`config.mk`:
```
export PLATFORM = ihp-sg13g2
export DESIGN_NAME = word_packer
export DESIGN_NICKNAME = d
export VERILOG_FILES = /design/src/rtl/word_packer_pkg.sv /design/src/rtl/sync_fifo.sv /design/src/rtl/word_packer.sv
export SDC_FILE = /design/constraint.sdc
export NUM_CORES = 1
export LEC_CHECK = 0
export BUFFER_PORTS_ARGS = -buffer_cell sg13g2_buf_2
export CAP_MARGIN = 10
export CORE_MARGIN = 20
export CORE_UTILIZATION = 30
export CTS_BUF_LIST = sg13g2_buf_4 sg13g2_buf_8
export DETAILED_ROUTE_END_ITERATION = 10
export GPL_TIMING_DRIVEN = 0
export PLACE_DENSITY_LB_ADDON = 0.08
export SLEW_MARGIN = 20
export SYNTH_ARGS = -nofsm -noshare
export SYNTH_HDL_FRONTEND = slang
export SYNTH_SLANG_ARGS = --single-unit
```
`constraint.sdc`:
```
create_clock -name clk -period 1.52 [get_ports clk]
set_input_delay 0.152 -clock clk [delete_from_list [all_inputs] [get_ports clk]]
set_output_delay 0.152 -clock clk [all_outputs]
set_load 0.02 [all_outputs]
```
`src/rtl/word_packer_pkg.sv`:
```
// Shared sizing helpers and reset values for the word packer and its FIFO.
package word_packer_pkg;

  // Packed word width.
  function automatic int unsigned pw(input int unsigned width, input int unsigned nwords);
    return width * nwords;
  endfunction

  // Width of a 0..DEPTH inclusive occupancy count.
  function automatic int unsigned lvl_w(input int unsigned depth);
    return $clog2(depth) + 1;
  endfunction

  localparam int unsigned CNT_RST      = 0;
  localparam logic        OVERFLOW_RST = 1'b0;

endpackage

```
`src/rtl/sync_fifo.sv`:
```
// Show-ahead synchronous FIFO; a write while full is accepted only with a read on the same edge.
module sync_fifo
  import word_packer_pkg::*;
#(
  parameter int unsigned DW    = 16,
  parameter int unsigned DEPTH = 4
) (
  input  logic                       clk,
  input  logic                       rst,
  input  logic                       wr_en,
  input  logic [DW-1:0]              wr_data,
  input  logic                       rd_en,
  output logic [DW-1:0]              rd_data,
  output logic                       full,
  output logic                       empty,
  output logic [lvl_w(DEPTH)-1:0]    level
);

  localparam int unsigned AW = $clog2(DEPTH);
  localparam int unsigned LW = lvl_w(DEPTH);

  logic [DW-1:0] mem [DEPTH];
  logic [AW-1:0] wptr_q, rptr_q;
  logic [LW-1:0] level_q, level_d;
  logic          wr_ok, rd_ok;

  assign empty   = (level_q == '0);
  assign full    = (level_q == LW'(DEPTH));
  assign rd_ok   = rd_en && !empty;
  assign wr_ok   = wr_en && (!full || rd_ok);
  assign level   = level_q;
  assign rd_data = empty ? '0 : mem[rptr_q];

  // Storage array; no reset needed since empty masks the read port.
  always_ff @(posedge clk) begin
    if (wr_ok) mem[wptr_q] <= wr_data;
  end

  // Occupancy next-state.
  always_comb begin
    level_d = level_q;
    case ({wr_ok, rd_ok})
      2'b10:   level_d = level_q + LW'(1);
      2'b01:   level_d = level_q - LW'(1);
      default: level_d = level_q;
    endcase
  end

  // Pointer and occupancy registers; pointers wrap naturally at DEPTH.
  always_ff @(posedge clk or posedge rst) begin
    if (rst) begin
      wptr_q  <= '0;
      rptr_q  <= '0;
      level_q <= '0;
    end else begin
      if (wr_ok) wptr_q <= wptr_q + AW'(1);
      if (rd_ok) rptr_q <= rptr_q + AW'(1);
      level_q <= level_d;
    end
  end

endmodule

```
`src/rtl/word_packer.sv`:
```
// Packs NWORDS enable-qualified WIDTH-bit words (first word in the MSBs) into one packed word,
// buffers them in a show-ahead FIFO and presents them on a valid/ready interface.
// Optional build macro WORD_PACKER_PARITY_EN adds a stored even-parity bit and out_parity.
module word_packer
  import word_packer_pkg::*;
#(
  parameter int unsigned WIDTH  = 4,
  parameter int unsigned NWORDS = 4,
  parameter int unsigned DEPTH  = 4
) (
  input  logic                          clk,
  input  logic                          rst,
  input  logic [WIDTH-1:0]              in_data,
  input  logic                          in_en,
  input  logic                          flush,
  output logic [pw(WIDTH, NWORDS)-1:0]  out_data,
  output logic                          out_valid,
  input  logic                          out_ready,
  output logic [lvl_w(DEPTH)-1:0]       level,
  output logic                          overflow
`ifdef WORD_PACKER_PARITY_EN
  ,
  output logic                          out_parity
`endif
);

  localparam int unsigned PW = pw(WIDTH, NWORDS);
  localparam int unsigned CW = $clog2(NWORDS);
`ifdef WORD_PACKER_PARITY_EN
  localparam int unsigned DW = PW + 1;
`else
  localparam int unsigned DW = PW;
`endif

  logic [PW-1:0] acc_q, acc_d, acc_shift, push_data;
  logic [CW-1:0] cnt_q, cnt_d;
  logic          push, pop, full, empty, overflow_q;
  logic [DW-1:0] fifo_wdata, fifo_rdata;
  int unsigned   pad_sh;

  assign acc_shift = {acc_q[PW-WIDTH-1:0], in_data};
  assign pop       = out_ready && !empty;

  // Accumulate words; close the packed word on the last slot or on flush (zero-padded).
  always_comb begin
    acc_d     = acc_q;
    cnt_d     = cnt_q;
    push      = 1'b0;
    push_data = '0;
    pad_sh    = 0;
    if (in_en) begin
      if (cnt_q == CW'(NWORDS - 1)) begin
        push      = 1'b1;
        push_data = acc_shift;
        acc_d     = '0;
        cnt_d     = '0;
      end else if (flush) begin
        // in_data joins first, then the remaining empty slots are padded.
        push      = 1'b1;
        pad_sh    = (NWORDS - 1 - 32'(cnt_q)) * WIDTH;
        push_data = acc_shift << pad_sh;
        acc_d     = '0;
        cnt_d     = '0;
      end else begin
        acc_d = acc_shift;
        cnt_d = cnt_q + CW'(1);
      end
    end else if (flush && (cnt_q != '0)) begin
      push      = 1'b1;
      pad_sh    = (NWORDS - 32'(cnt_q)) * WIDTH;
      push_data = acc_q << pad_sh;
      acc_d     = '0;
      cnt_d     = '0;
    end
  end

  // Packer state and sticky overflow; a push into a full FIFO without a pop is dropped.
  always_ff @(posedge clk or posedge rst) begin
    if (rst) begin
      acc_q      <= '0;
      cnt_q      <= CW'(CNT_RST);
      overflow_q <= OVERFLOW_RST;
    end else begin
      acc_q <= acc_d;
      cnt_q <= cnt_d;
      if (push && full && !pop) overflow_q <= 1'b1;
    end
  end

`ifdef WORD_PACKER_PARITY_EN
  assign fifo_wdata = {^push_data, push_data};
  assign out_parity = fifo_rdata[PW];
`else
  assign fifo_wdata = push_data;
`endif

  sync_fifo #(
    .DW    (DW),
    .DEPTH (DEPTH)
  ) u_fifo (
    .clk     (clk),
    .rst     (rst),
    .wr_en   (push),
    .wr_data (fifo_wdata),
    .rd_en   (pop),
    .rd_data (fifo_rdata),
    .full    (full),
    .empty   (empty),
    .level   (level)
  );

  assign out_data  = fifo_rdata[PW-1:0];
  assign out_valid = !empty;
  assign overflow  = overflow_q;

endmodule

```
==> results of run 1 <==
==> cells by family after synthesis <==
kind of cell	after synthesis	share of synthesized area
buffers and inverters	57	0.06363
XOR/XNOR	8	0.01497
AND/OR/NAND/NOR	145	0.1521
other	1	0.0009358
multiplexers	22	0.09264
flip-flops	86	0.5432
AO/OA/AOI/OAI	107	0.1325
==> layout by cell type, fill, tap and decap left out, types with 2 or more instances in the layout <==
cell type / instances
nor3_1: 4
mux2_1: 6
nand3_1: 8
a221oi_1: 2
buf_8: 20
tiehi: 64
and2_1: 4
a21oi_1: 6
o21ai_1: 76
or2_1: 5
nor2b_1: 21
a22oi_1: 21
nor2_1: 6
nand2b_1: 5
dfrbpq_1: 85
buf_4: 25
buf_1: 25
xnor2_1: 8
nand2_1: 83
nand4_1: 4
buf_2: 42
inv_1: 34
mux4_1: 16
==> metal layers <==
layer,wire [um],up-vias
Metal2,9014,1555
Metal1,-,1780
Metal4,171,0
Metal5,0,-
Metal3,7444,35
==> power breakdown <==
| group | switching, mW | internal [mW] |
|---|---|---|
| clock | 0.614 | 0.834 |
| sequential | 0.198 | 3.63 |
| combinational | 0.858 | 0.962 |
==> sequential cells by signal, summed over array words and instances (netlist names) <==
name / cells
cnt_q: 2
u_fifo.mem: 64
acc_q: 12
u_fifo.level: 3
u_fifo.wptr_q: 2
u_fifo.rptr_q: 2
overflow: 1
==> metrics by stage <==
| stage | instances | setup TNS [ps] | hold WS [ps] | util |
|---|---|---|---|---|
| after floorplan | 489 | 0 | 262.2 | - |
| after global placement | 518 | 0 | 271.9 | 0.3412 |
| after detailed placement | 548 | -8021 | 276.1 | 0.3499 |
| after CTS | 576 | 0 | 112.7 | 0.3710 |
| after global routing | 578 | 0 | 122.6 | 0.3747 |
| final | 578 | 0 | 127.5 | 0.3747 |
==> cell usage after synthesis <==
cell and n:
inv_1 24, mux4_1 16, nand2b_1 6, xnor2_1 8, buf_4 13, buf_2 7, nor3_1 4, nand2_1 83
nor2_1 6, a22oi_1 21, a21o_1 1, buf_1 12, or3_1 1, tiehi 1, a221oi_1 2, or2_1 5
nand4_1 4, a21oi_1 6, and3_1 1, and2_1 4, mux2_1 6, dfrbpq_1 86, nand3_1 8, a21oi_2 1
nand3b_1 1, nor3_2 1, nor2b_1 21, buf_8 1, o21ai_1 76
==> what timing repair did <==
item,in CTS,in global routing
endpoints found under the setup margin,75,59
pin swaps,2,2
hold endpoints to repair,0,0
setup buffers,2,2
resized for setup,19,14
gates cloned,0,0
==> cell type report <==
class / instances / area, sq um
Fill cell: 1610 / 15540
Sequential cell: 86 / 4215
Multi-Input combinational cell: 282 / 3048
Timing Repair Buffer: 63 / 635.0
Tie cell: 64 / 464.5
Clock buffer: 17 / 401.0
Buffer: 32 / 361.1
Inverter: 24 / 130.6
Clock inverter: 10 / 54.43
==> worst max-delay path, delay by kind of cell (launching register included) <==
| kind | cells | cell delay (ps) |
|---|---|---|
| muxes | 1 | 180 |
| and+or+nand+nor | 1 | 80 |
| buffers and inverters | 3 | 490 |
| DFF | 1 | 290 |
==> final timing paths <==
kind                       cells past startpoint                to        startpoint  slack, ps
setup / recovery                               5       out_data[7]  u_fifo.rptr_q[1]        100
hold / removal                                 3          acc_q[3]        in_data[3]        130
setup reg to reg                              11  u_fifo.mem[1][3]          cnt_q[0]        130
hold reg to reg                                2  u_fifo.mem[0][6]  u_fifo.mem[0][6]        280
max in group asynchronous                      5          acc_q[5]               rst        750
min in group asynchronous                      3  u_fifo.rptr_q[1]               rst        270
==> reports/metrics.csv, run 1 <==
metric;value;unit
core region area;0.02485;sq mm
synth top area cells;dfrbpq_1 54%, o21ai_1 8.9%, mux4_1 7.9%;
CTS clk-pin slew, worst paths;30;ps
Layout Skew;2.778;ps
total grt overflow;0;
IO Port Bufs;29;
vias in the first global route;3547;
CTS Buffer Depth;2;
Vias/cell;5.830;
Worst Slack Setup Final;97.67;ps
cell taking the most area after synthesis;dfrbpq_1;
GRT Metal2 Usage;0.1402;
top cell type's share of synthesized area;0.5432;
Die Wd;200.8;um
fmax;703.1;MHz
Final Max Slew Viols;0;
vias;3370;
# setup viols final;0;
antenna-violating nets left;0;
CTS tree;done;
synthesized area per cell;18.21;sq um
P per Cell Area;761.7;mW/mm^2
CTS H-Tree Depth;4;
fin crit share;0.9357;
DR pass1 iterations;4;
Remaining DRCs;0;
worst-margin pin slew;264.5;ps
VDD IR max;11.37;mV
pins over their fanout limit;1;
share of post-route cells with drive strength above 1;0.1574;
largest net degree at the start of global routing;17;
Hold Crit Class;in2reg;
Initial Util;0.3122;
Cell variety after synth;29;
fin nets;579;
Worst path max stage delay;290;ps
Area Overhead vs Synth;20.02;%
1st-iter DRT viols;168;
Yosys Warn Count;1;
worst path cell trace;buf_1 > buf_2 > mux4_1 > nor2b_1 > buf_2;
Design Area, Final;0.009310;sq mm
hold buffers post-CTS;0;
kind of critical path;reg2out;
CTS Sinks;86;
Clk Latency, worst-skew pair;230;ps
crit end category;primary output;
first-pass GRT wire length;25190;um
DP Worst Slack;-346.5;ps
most used routing layer;Metal2;
Die Height;200.8;um
RSZ-0062 raised after global routing;no;
failing checks;fanout limit;
FF+latch count, synth;86;
Fin. Hold Viols;0;
Slowest-stage cell, CP;dfrbpq_2;
status;complete, but fails checks;
Root Driver;buf_8;
initial antenna violation count;0;
Syn Inst Count;426;
# IOs;30;
Max-slew headroom;0.8945;
data arrival time of the critical path;1270;ps
Routed WL per cell;28.77;um
Final Power;7.092;mW
crit start category;flop;
CP required;1370;ps
tap cell count;0;
crit path time final;1422;ps
Max FO, Critical Path;8;
Total Wirelength;16630;um
HPWL after DPL;12550;um
Seq/Total Area, Yosys;0.5432;
post-synthesis cell area;0.007757;sq mm
gr usage total;0.05770;
LEAKAGE;1008;nW
GR Util Metal3;0.09529;
DIE AREA;0.04032;sq mm
Antenna Cells;0;
FP Rows;41;
cts bufs inserted;17;
RD Place Congestion;0.4658;
CP dominant cell by count;buf_2;
Metal4 GRT Util;0;
area of placed instances;0.008695;sq mm
# Max-Cap Violations;0;
Note: power is estimated with default switching activity, not from simulation.
==> run 2, diff against run 1 <==
--- a/config.mk
+++ b/config.mk
@@ -7,6 +7,8 @@
 export LEC_CHECK = 0
 export BUFFER_PORTS_ARGS = -buffer_cell sg13g2_buf_2
 export CAP_MARGIN = 10
+export CELL_PAD_IN_SITES_DETAIL_PLACEMENT = 1
+export CELL_PAD_IN_SITES_GLOBAL_PLACEMENT = 1
 export CORE_MARGIN = 20
 export CORE_UTILIZATION = 30
 export CTS_BUF_LIST = sg13g2_buf_4 sg13g2_buf_8
==> run 2 against run 1 <==
Net effect:
- the flow still finishes with violations (fanout limit)
- via count did not move
- critical path depth rose by 5
- utilization rose by 0.29 points
- final cell count rose by 0.52%
- final area rose by 0.78%
- worst setup slack improved by 21 ps
- sequential share of layout area fell by 0.35 points
- clock-buffer cell count did not move
- largest cell class unchanged
==> reports/metrics.csv, run 2 (same netlist as run 1, synthesis figures left out) <==
metric;value;unit;change
RSZ-0062 raised after global routing;no;;
Final Max Slew Viols;0;;unchanged
# Max-Cap Violations;0;;unchanged
CTS Buffer Depth;2;;unchanged
LEAKAGE;962.3;nW;-4.5%
initial antenna violation count;0;;unchanged
status;complete, but fails checks;;
Worst R2R Setup Slack;120;ps;about the same
crit path time final;1401;ps;-21.34 ps
fill count;1755;;+9.0%
Slowest-stage cell, CP;dfrbpq_1;;
Remaining DRCs;0;;unchanged
FP Rows;41;;unchanged
Area Overhead vs Synth;20.96;%;
share of post-route cells with drive strength above 1;0.1583;;+0.0009082
Max FO, Critical Path;8;;unchanged
Power Internal;5.467;mW;+0.83%
total grt overflow;0;;unchanged
CTS tree;done;;
Die Height;200.8;um;unchanged
kind of critical path;reg2reg;;
Initial Util;0.3122;;unchanged
data arrival time of the critical path;1500;ps;+230 ps
reg2reg start;cnt_q[0];;
Max-slew headroom;0.8825;;-0.01202
core region area;0.02485;sq mm;unchanged
Root Driver;buf_8;;
Psw;1.693;mW;+1.4%
Worst Slack Setup Final;119.0;ps;+21.34 ps
Design Area, Final;0.009382;sq mm;+0.78%
DIE AREA;0.04032;sq mm;unchanged
CTS clk-pin slew, worst paths;30;ps;about the same
Clk Latency, worst-skew pair;240;ps;about the same
vias in the first global route;3734;;+5.3%
cts bufs inserted;17;;unchanged
Die Wd;200.8;um;unchanged
CTS Sinks;86;;unchanged
RD Place Congestion;0.4700;;+0.90%
fin nets;582;;+0.52%
1st-iter DRT viols;158;;-6.0%
crit start category;flop;;
hold buffers post-CTS;0;;unchanged
FF-to-FF path depth;10;;-1
CP dominant cell by count;buf_2;;
Fin Hold WS;128.3;ps;+0.7470 ps
Metal4 wire length;186;um;+8.8%
pins over their fanout limit;1;;unchanged
largest net degree at the start of global routing;17;;unchanged
CP required;1620;ps;+250 ps
Vias/cell;5.800;;-0.52%
Switching Share;0.2364;;+0.001012
max reg flops;64;;unchanged
DP Worst Slack;-382.7;ps;-36.20 ps
area of placed instances;0.008695;sq mm;unchanged
Final Power;7.160;mW;+0.97%
hold path endpoint;acc_q[0];;
Worst path max stage delay;190;ps;-100 ps
most common cell after layout, fill and taps aside;dfrbpq_1;;
Hold Crit Class;in2reg;;
# IOs;30;;unchanged
Fin. Hold Viols;0;;unchanged
start point of the worst hold path;in_data[0];;
Routed Metal2 length;9520;um;+5.6%
HPWL after DPL;13350;um;+6.3%
Total Wirelength;17610;um;+5.9%
P per Cell Area;763.2;mW/mm^2;+0.19%
Sequential Power Share;0.534;;-0.005
fmax;713.8;MHz;+1.5%
Reg2Reg Capture Point;u_fifo.mem[2][4];;
worst path cell trace;buf_8 > buf_2 > a21oi_2 > o21ai_1 > buf_2 > nand4_1 > buf_2 > buf_4 > buf_2 > o21ai_1;;
worst-margin pin slew;294.6;ps;+30.14 ps
Largest Register;u_fifo.mem;;
Top delay family on crit path;buffers and inverters;;
CTS H-Tree Depth;4;;unchanged
gr usage total;0.06193;;+0.004224
Antenna Cells;0;;unchanged
tap cell count;0;;unchanged
Routed Metal3 length;7900;um;+6.1%
IO Port Bufs;29;;unchanged
VDD IR max;11.53;mV;+1.4%
Comb power frac;0.262;;+0.005
antenna-violating nets left;0;;unchanged
fin crit share;0.9217;;-0.01404
most frequent cells in the layout;85 x dfrbpq_1, 83 x nand2_1, 76 x o21ai_1, 64 x tiehi, 40 x buf_2;;
top routing layer in use;Metal5;;
Clk pwr share;0.204;;about the same
Crit path buffers/inverters;6;;+3
Layout Skew;3.451;ps;+0.6736 ps
Routed WL per cell;30.31;um;+5.3%
failing checks;fanout limit;;
Fin Setup TNS;0;ps;unchanged
hold path depth;3;;unchanged
vias;3370;;unchanged
# setup viols final;0;;unchanged
crit end category;flop;;
first-pass GRT wire length;26940;um;+7.0%
DR pass1 iterations;4;;unchanged
==> run 2: cell types whose count changed in the layout (fill, tap and decap cells not counted) <==
cell,before,now
buf_2,42,40
nand2b_2,1,0
buf_4,25,28
nand2b_1,5,6
buf_16,0,1
buf_1,25,26
==> run 2: per-layer routing <==
metal,track usage,vias up
Metal4,0,2
Metal2,0.1520,1548
Metal3,0.1010,28
Metal1,-,1792
Metal5,0,-
==> run 2: layout make-up <==
class | count | area, sq um | share of cell area
inverter | 24 | 130.6 | 0.01392
buffer | 32 | 370.1 | 0.03945
clock buffer | 17 | 401.0 | 0.04274
clock inverter | 10 | 54.43 | 0.005802
tie | 64 | 464.5 | 0.04951
multi-input combinational | 282 | 3043 | 0.3243
sequential | 86 | 4215 | 0.4492
timing repair buffer | 66 | 704.0 | 0.07503
==> run 2: how the worst max path moves through the flow <==
stage                     startpoint          endpoint  slack [ps]  cells after the start
floorplan           u_fifo.rptr_q[0]       out_data[0]         410                      4
global placement    u_fifo.rptr_q[1]       out_data[9]          80                      5
detailed placement  u_fifo.rptr_q[0]       out_data[7]        -380                      7
CTS                 u_fifo.rptr_q[0]       out_data[7]          30                      7
global route        u_fifo.rptr_q[1]       out_data[7]           4                      5
finish                      cnt_q[0]  u_fifo.mem[2][4]         120                     10
==> run 2: tightest hold or removal path, cell delays in order <==
cell     delay (ps)
buf_2            80
a22oi_1          60
inv_1            30
==> run 2: metrics by stage <==
stage	utilization	cells
2_1_floorplan	-	489
3_3_place_gp	0.3412	518
3_5_place_dp	0.3499	548
4_1_cts	0.3712	576
5_1_grt	0.3776	581
6_report	0.3776	581
==> run 2: power groups by stage <==
stage | clock [mW] | combinational [mW] | sequential (mW)
6_report | 1.46 | 1.88 | 3.82
5_1_grt | 1.58 | 2.05 | 3.86
3_5_place_dp | 0 | 1.81 | 3.82
3_3_place_gp | 0 | 1.72 | 3.81
2_1_floorplan | 0 | 1.25 | 3.78
4_1_cts | 1.49 | 1.83 | 3.83
==> run 2: timing repair <==
item                       4_1_cts  5_1_grt
pin swaps                        2        5
resized for setup               21       15
setup buffers                    2        5
setup endpoints to repair       72       45
==> run 3, diff against run 2 <==
--- a/config.mk
+++ b/config.mk
@@ -5,7 +5,7 @@
 export SDC_FILE = /design/constraint.sdc
 export NUM_CORES = 1
 export LEC_CHECK = 0
-export BUFFER_PORTS_ARGS = -buffer_cell sg13g2_buf_2
+export BUFFER_PORTS_ARGS = -buffer_cell sg13g2_buf_4
 export CAP_MARGIN = 10
 export CELL_PAD_IN_SITES_DETAIL_PLACEMENT = 1
 export CELL_PAD_IN_SITES_GLOBAL_PLACEMENT = 1
==> run 3 against run 2 <==
Net effect:
- the flow still finishes with violations (fanout limit)
- register-to-register slack better by 20 ps
- sequential cell count unchanged
- sequential share of layout area down 0.41 points
- critical path depth down 3
- clock power about the same
==> reports/metrics.csv, run 3 (same netlist as run 1, synthesis figures left out) <==
metric;value;unit;change
Antenna Cells;0;;unchanged
failing checks;fanout limit;;
hold buffers post-CTS;0;;unchanged
crit start category;flop;;
DR pass1 iterations;4;;unchanged
CTS Buffer Depth;2;;unchanged
antenna-violating nets left;0;;unchanged
reg2reg start;cnt_q[0];;
CTS Sinks;86;;unchanged
Area Overhead vs Synth;22.08;%;
most used routing layer;Metal2;;
crit end category;primary output;;
hold path endpoint;acc_q[2];;
Metal4 GRT Util;0;;unchanged
tap cell count;0;;unchanged
pins over their fanout limit;1;;unchanged
IO Port Bufs;29;;unchanged
cts bufs inserted;17;;unchanged
Die Height;200.8;um;unchanged
area of placed instances;0.008852;sq mm;+1.8%
fill count;1744;;-0.63%
hold path depth;3;;unchanged
FP Rows;41;;unchanged
Fin Hold WS;108.4;ps;-19.93 ps
Final Power;7.182;mW;+0.31%
Hold Crit Class;in2reg;;
Routed WL per cell;30.60;um;+0.95%
start point of the worst hold path;in_data[2];;
vias;3366;;-0.12%
LEAKAGE;962.2;nW;about the same
Max-slew headroom;0.8816;;-0.0009560
Initial Util;0.3122;;unchanged
crit path time final;1429;ps;+27.90 ps
CTS H-Tree Depth;4;;unchanged
worst-margin pin slew;297.0;ps;+2.397 ps
# setup viols final;0;;unchanged
CTS clk-pin slew, worst paths;30;ps;about the same
kind of critical path;reg2out;;
status;complete, but fails checks;;
total grt overflow;0;;unchanged
Total Wirelength;17720;um;+0.60%
Worst R2R Setup Slack;140;ps;+20 ps
vias in the first global route;3771;;+0.99%
HPWL after DPL;13280;um;-0.48%
GRT Metal2 Usage;0.1551;;+0.003102
Largest Register;u_fifo.mem;;
first-pass GRT wire length;27390;um;+1.7%
Reg2Reg Capture Point;u_fifo.mem[1][2];;
Final Max Slew Viols;0;;unchanged
FF-to-FF path depth;10;;unchanged
Worst Slack Setup Final;91.11;ps;-27.90 ps
Root Driver;buf_8;;
CP required;1370;ps;-250 ps
# Max-Cap Violations;0;;unchanged
Design Area, Final;0.009469;sq mm;+0.93%
P per Cell Area;758.5;mW/mm^2;-0.61%
largest net degree at the start of global routing;17;;unchanged
RSZ-0062 raised after global routing;no;;
Die Wd;200.8;um;unchanged
fin crit share;0.9401;;+0.01836
Fin. Hold Viols;0;;unchanged
gr usage total;0.06271;;+0.0007814
RD Place Congestion;0.4702;;about the same
DP Worst Slack;-363.2;ps;+19.43 ps
fin util;0.3811;;+0.003505
Remaining DRCs;0;;unchanged
1st-iter DRT viols;157;;-0.63%
Max FO, Critical Path;8;;unchanged
max reg flops;64;;unchanged
most frequent cells in the layout;85 x dfrbpq_1, 83 x nand2_1, 76 x o21ai_1, 64 x tiehi, 54 x buf_4;;
Layout Skew;3.532;ps;+0.08060 ps
fin nets;580;;-0.34%
CTS tree;done;;
fmax;699.8;MHz;-2.0%
DIE AREA;0.04032;sq mm;unchanged
GR Util Metal3;0.1014;;+0.0003471
most common cell after layout, fill and taps aside;dfrbpq_1;;
Clk Latency, worst-skew pair;240;ps;about the same
core region area;0.02485;sq mm;unchanged
initial antenna violation count;0;;unchanged
# IOs;30;;unchanged
Vias/cell;5.813;;+0.23%
share of post-route cells with drive strength above 1;0.1554;;-0.002907
VDD IR max;7.183;mV;-38%
data arrival time of the critical path;1280;ps;-220 ps
run 3: changes by cell type in the layout (fill, tap and decap cells not counted):
| cell | delta |
|---|---|
| buf_16 | -1 |
| buf_2 | -27 |
| buf_4 | +26 |
run 3: stage by stage:
| stage | TNS (ps) | std cells |
|---|---|---|
| final | 0 | 579 |
| after global routing | 0 | 579 |
| after CTS | 0 | 577 |
| after detailed placement | -9123 | 548 |
| after global placement | 0 | 518 |
| after floorplan | 0 | 489 |
run 3: worst max-delay path, cell delays in order, from the launching register on:
cell      delay [ps]
dfrbpq_1         170
buf_2             90
buf_8            120
buf_4            130
buf_8            110
mux4_1           240
nor2b_1           80
buf_4             90
run 3: worst max path at each step:
stage                                start           to  slack [ps]  depth (start not counted)
after floorplan           u_fifo.rptr_q[0]  out_data[0]         410                          4
after global placement    u_fifo.rptr_q[1]  out_data[7]          70                          5
after detailed placement  u_fifo.rptr_q[0]  out_data[7]        -360                          7
after CTS                 u_fifo.rptr_q[1]  out_data[4]           6                          5
after global routing      u_fifo.rptr_q[0]  out_data[4]         0.4                          7
final                     u_fifo.rptr_q[0]  out_data[7]          90                          7
run 3: power breakdown:
group	internal [mW]	total, mW	switching (mW)
Combinational	1.02	1.89	0.867
Sequential	3.63	3.83	0.205
Clock	0.835	1.46	0.629
run 3: per-layer routing:
metal / routed length, um / share of wire
Metal4: 75 / 0.0042
Metal3: 7940 / 0.45
Metal2: 9700 / 0.55
Metal5: 0 / 0
run 3: what timing repair did:
action,CTS,global route
pin swaps,2,3
resized for setup,20,14
setup endpoints to repair,72,62
gates cloned,0,0
setup buffers,3,2
run 3: layout make-up:
class	instances	area [sq um]	area share
buffer	32	362.9	0.03832
clock buffer	17	401.0	0.04235
clock inverter	10	54.43	0.005748
inverter	24	130.6	0.01380
multi-input combinational	282	3043	0.3213
sequential	86	4215	0.4451
tie	64	464.5	0.04905
timing repair buffer	64	798.3	0.08431
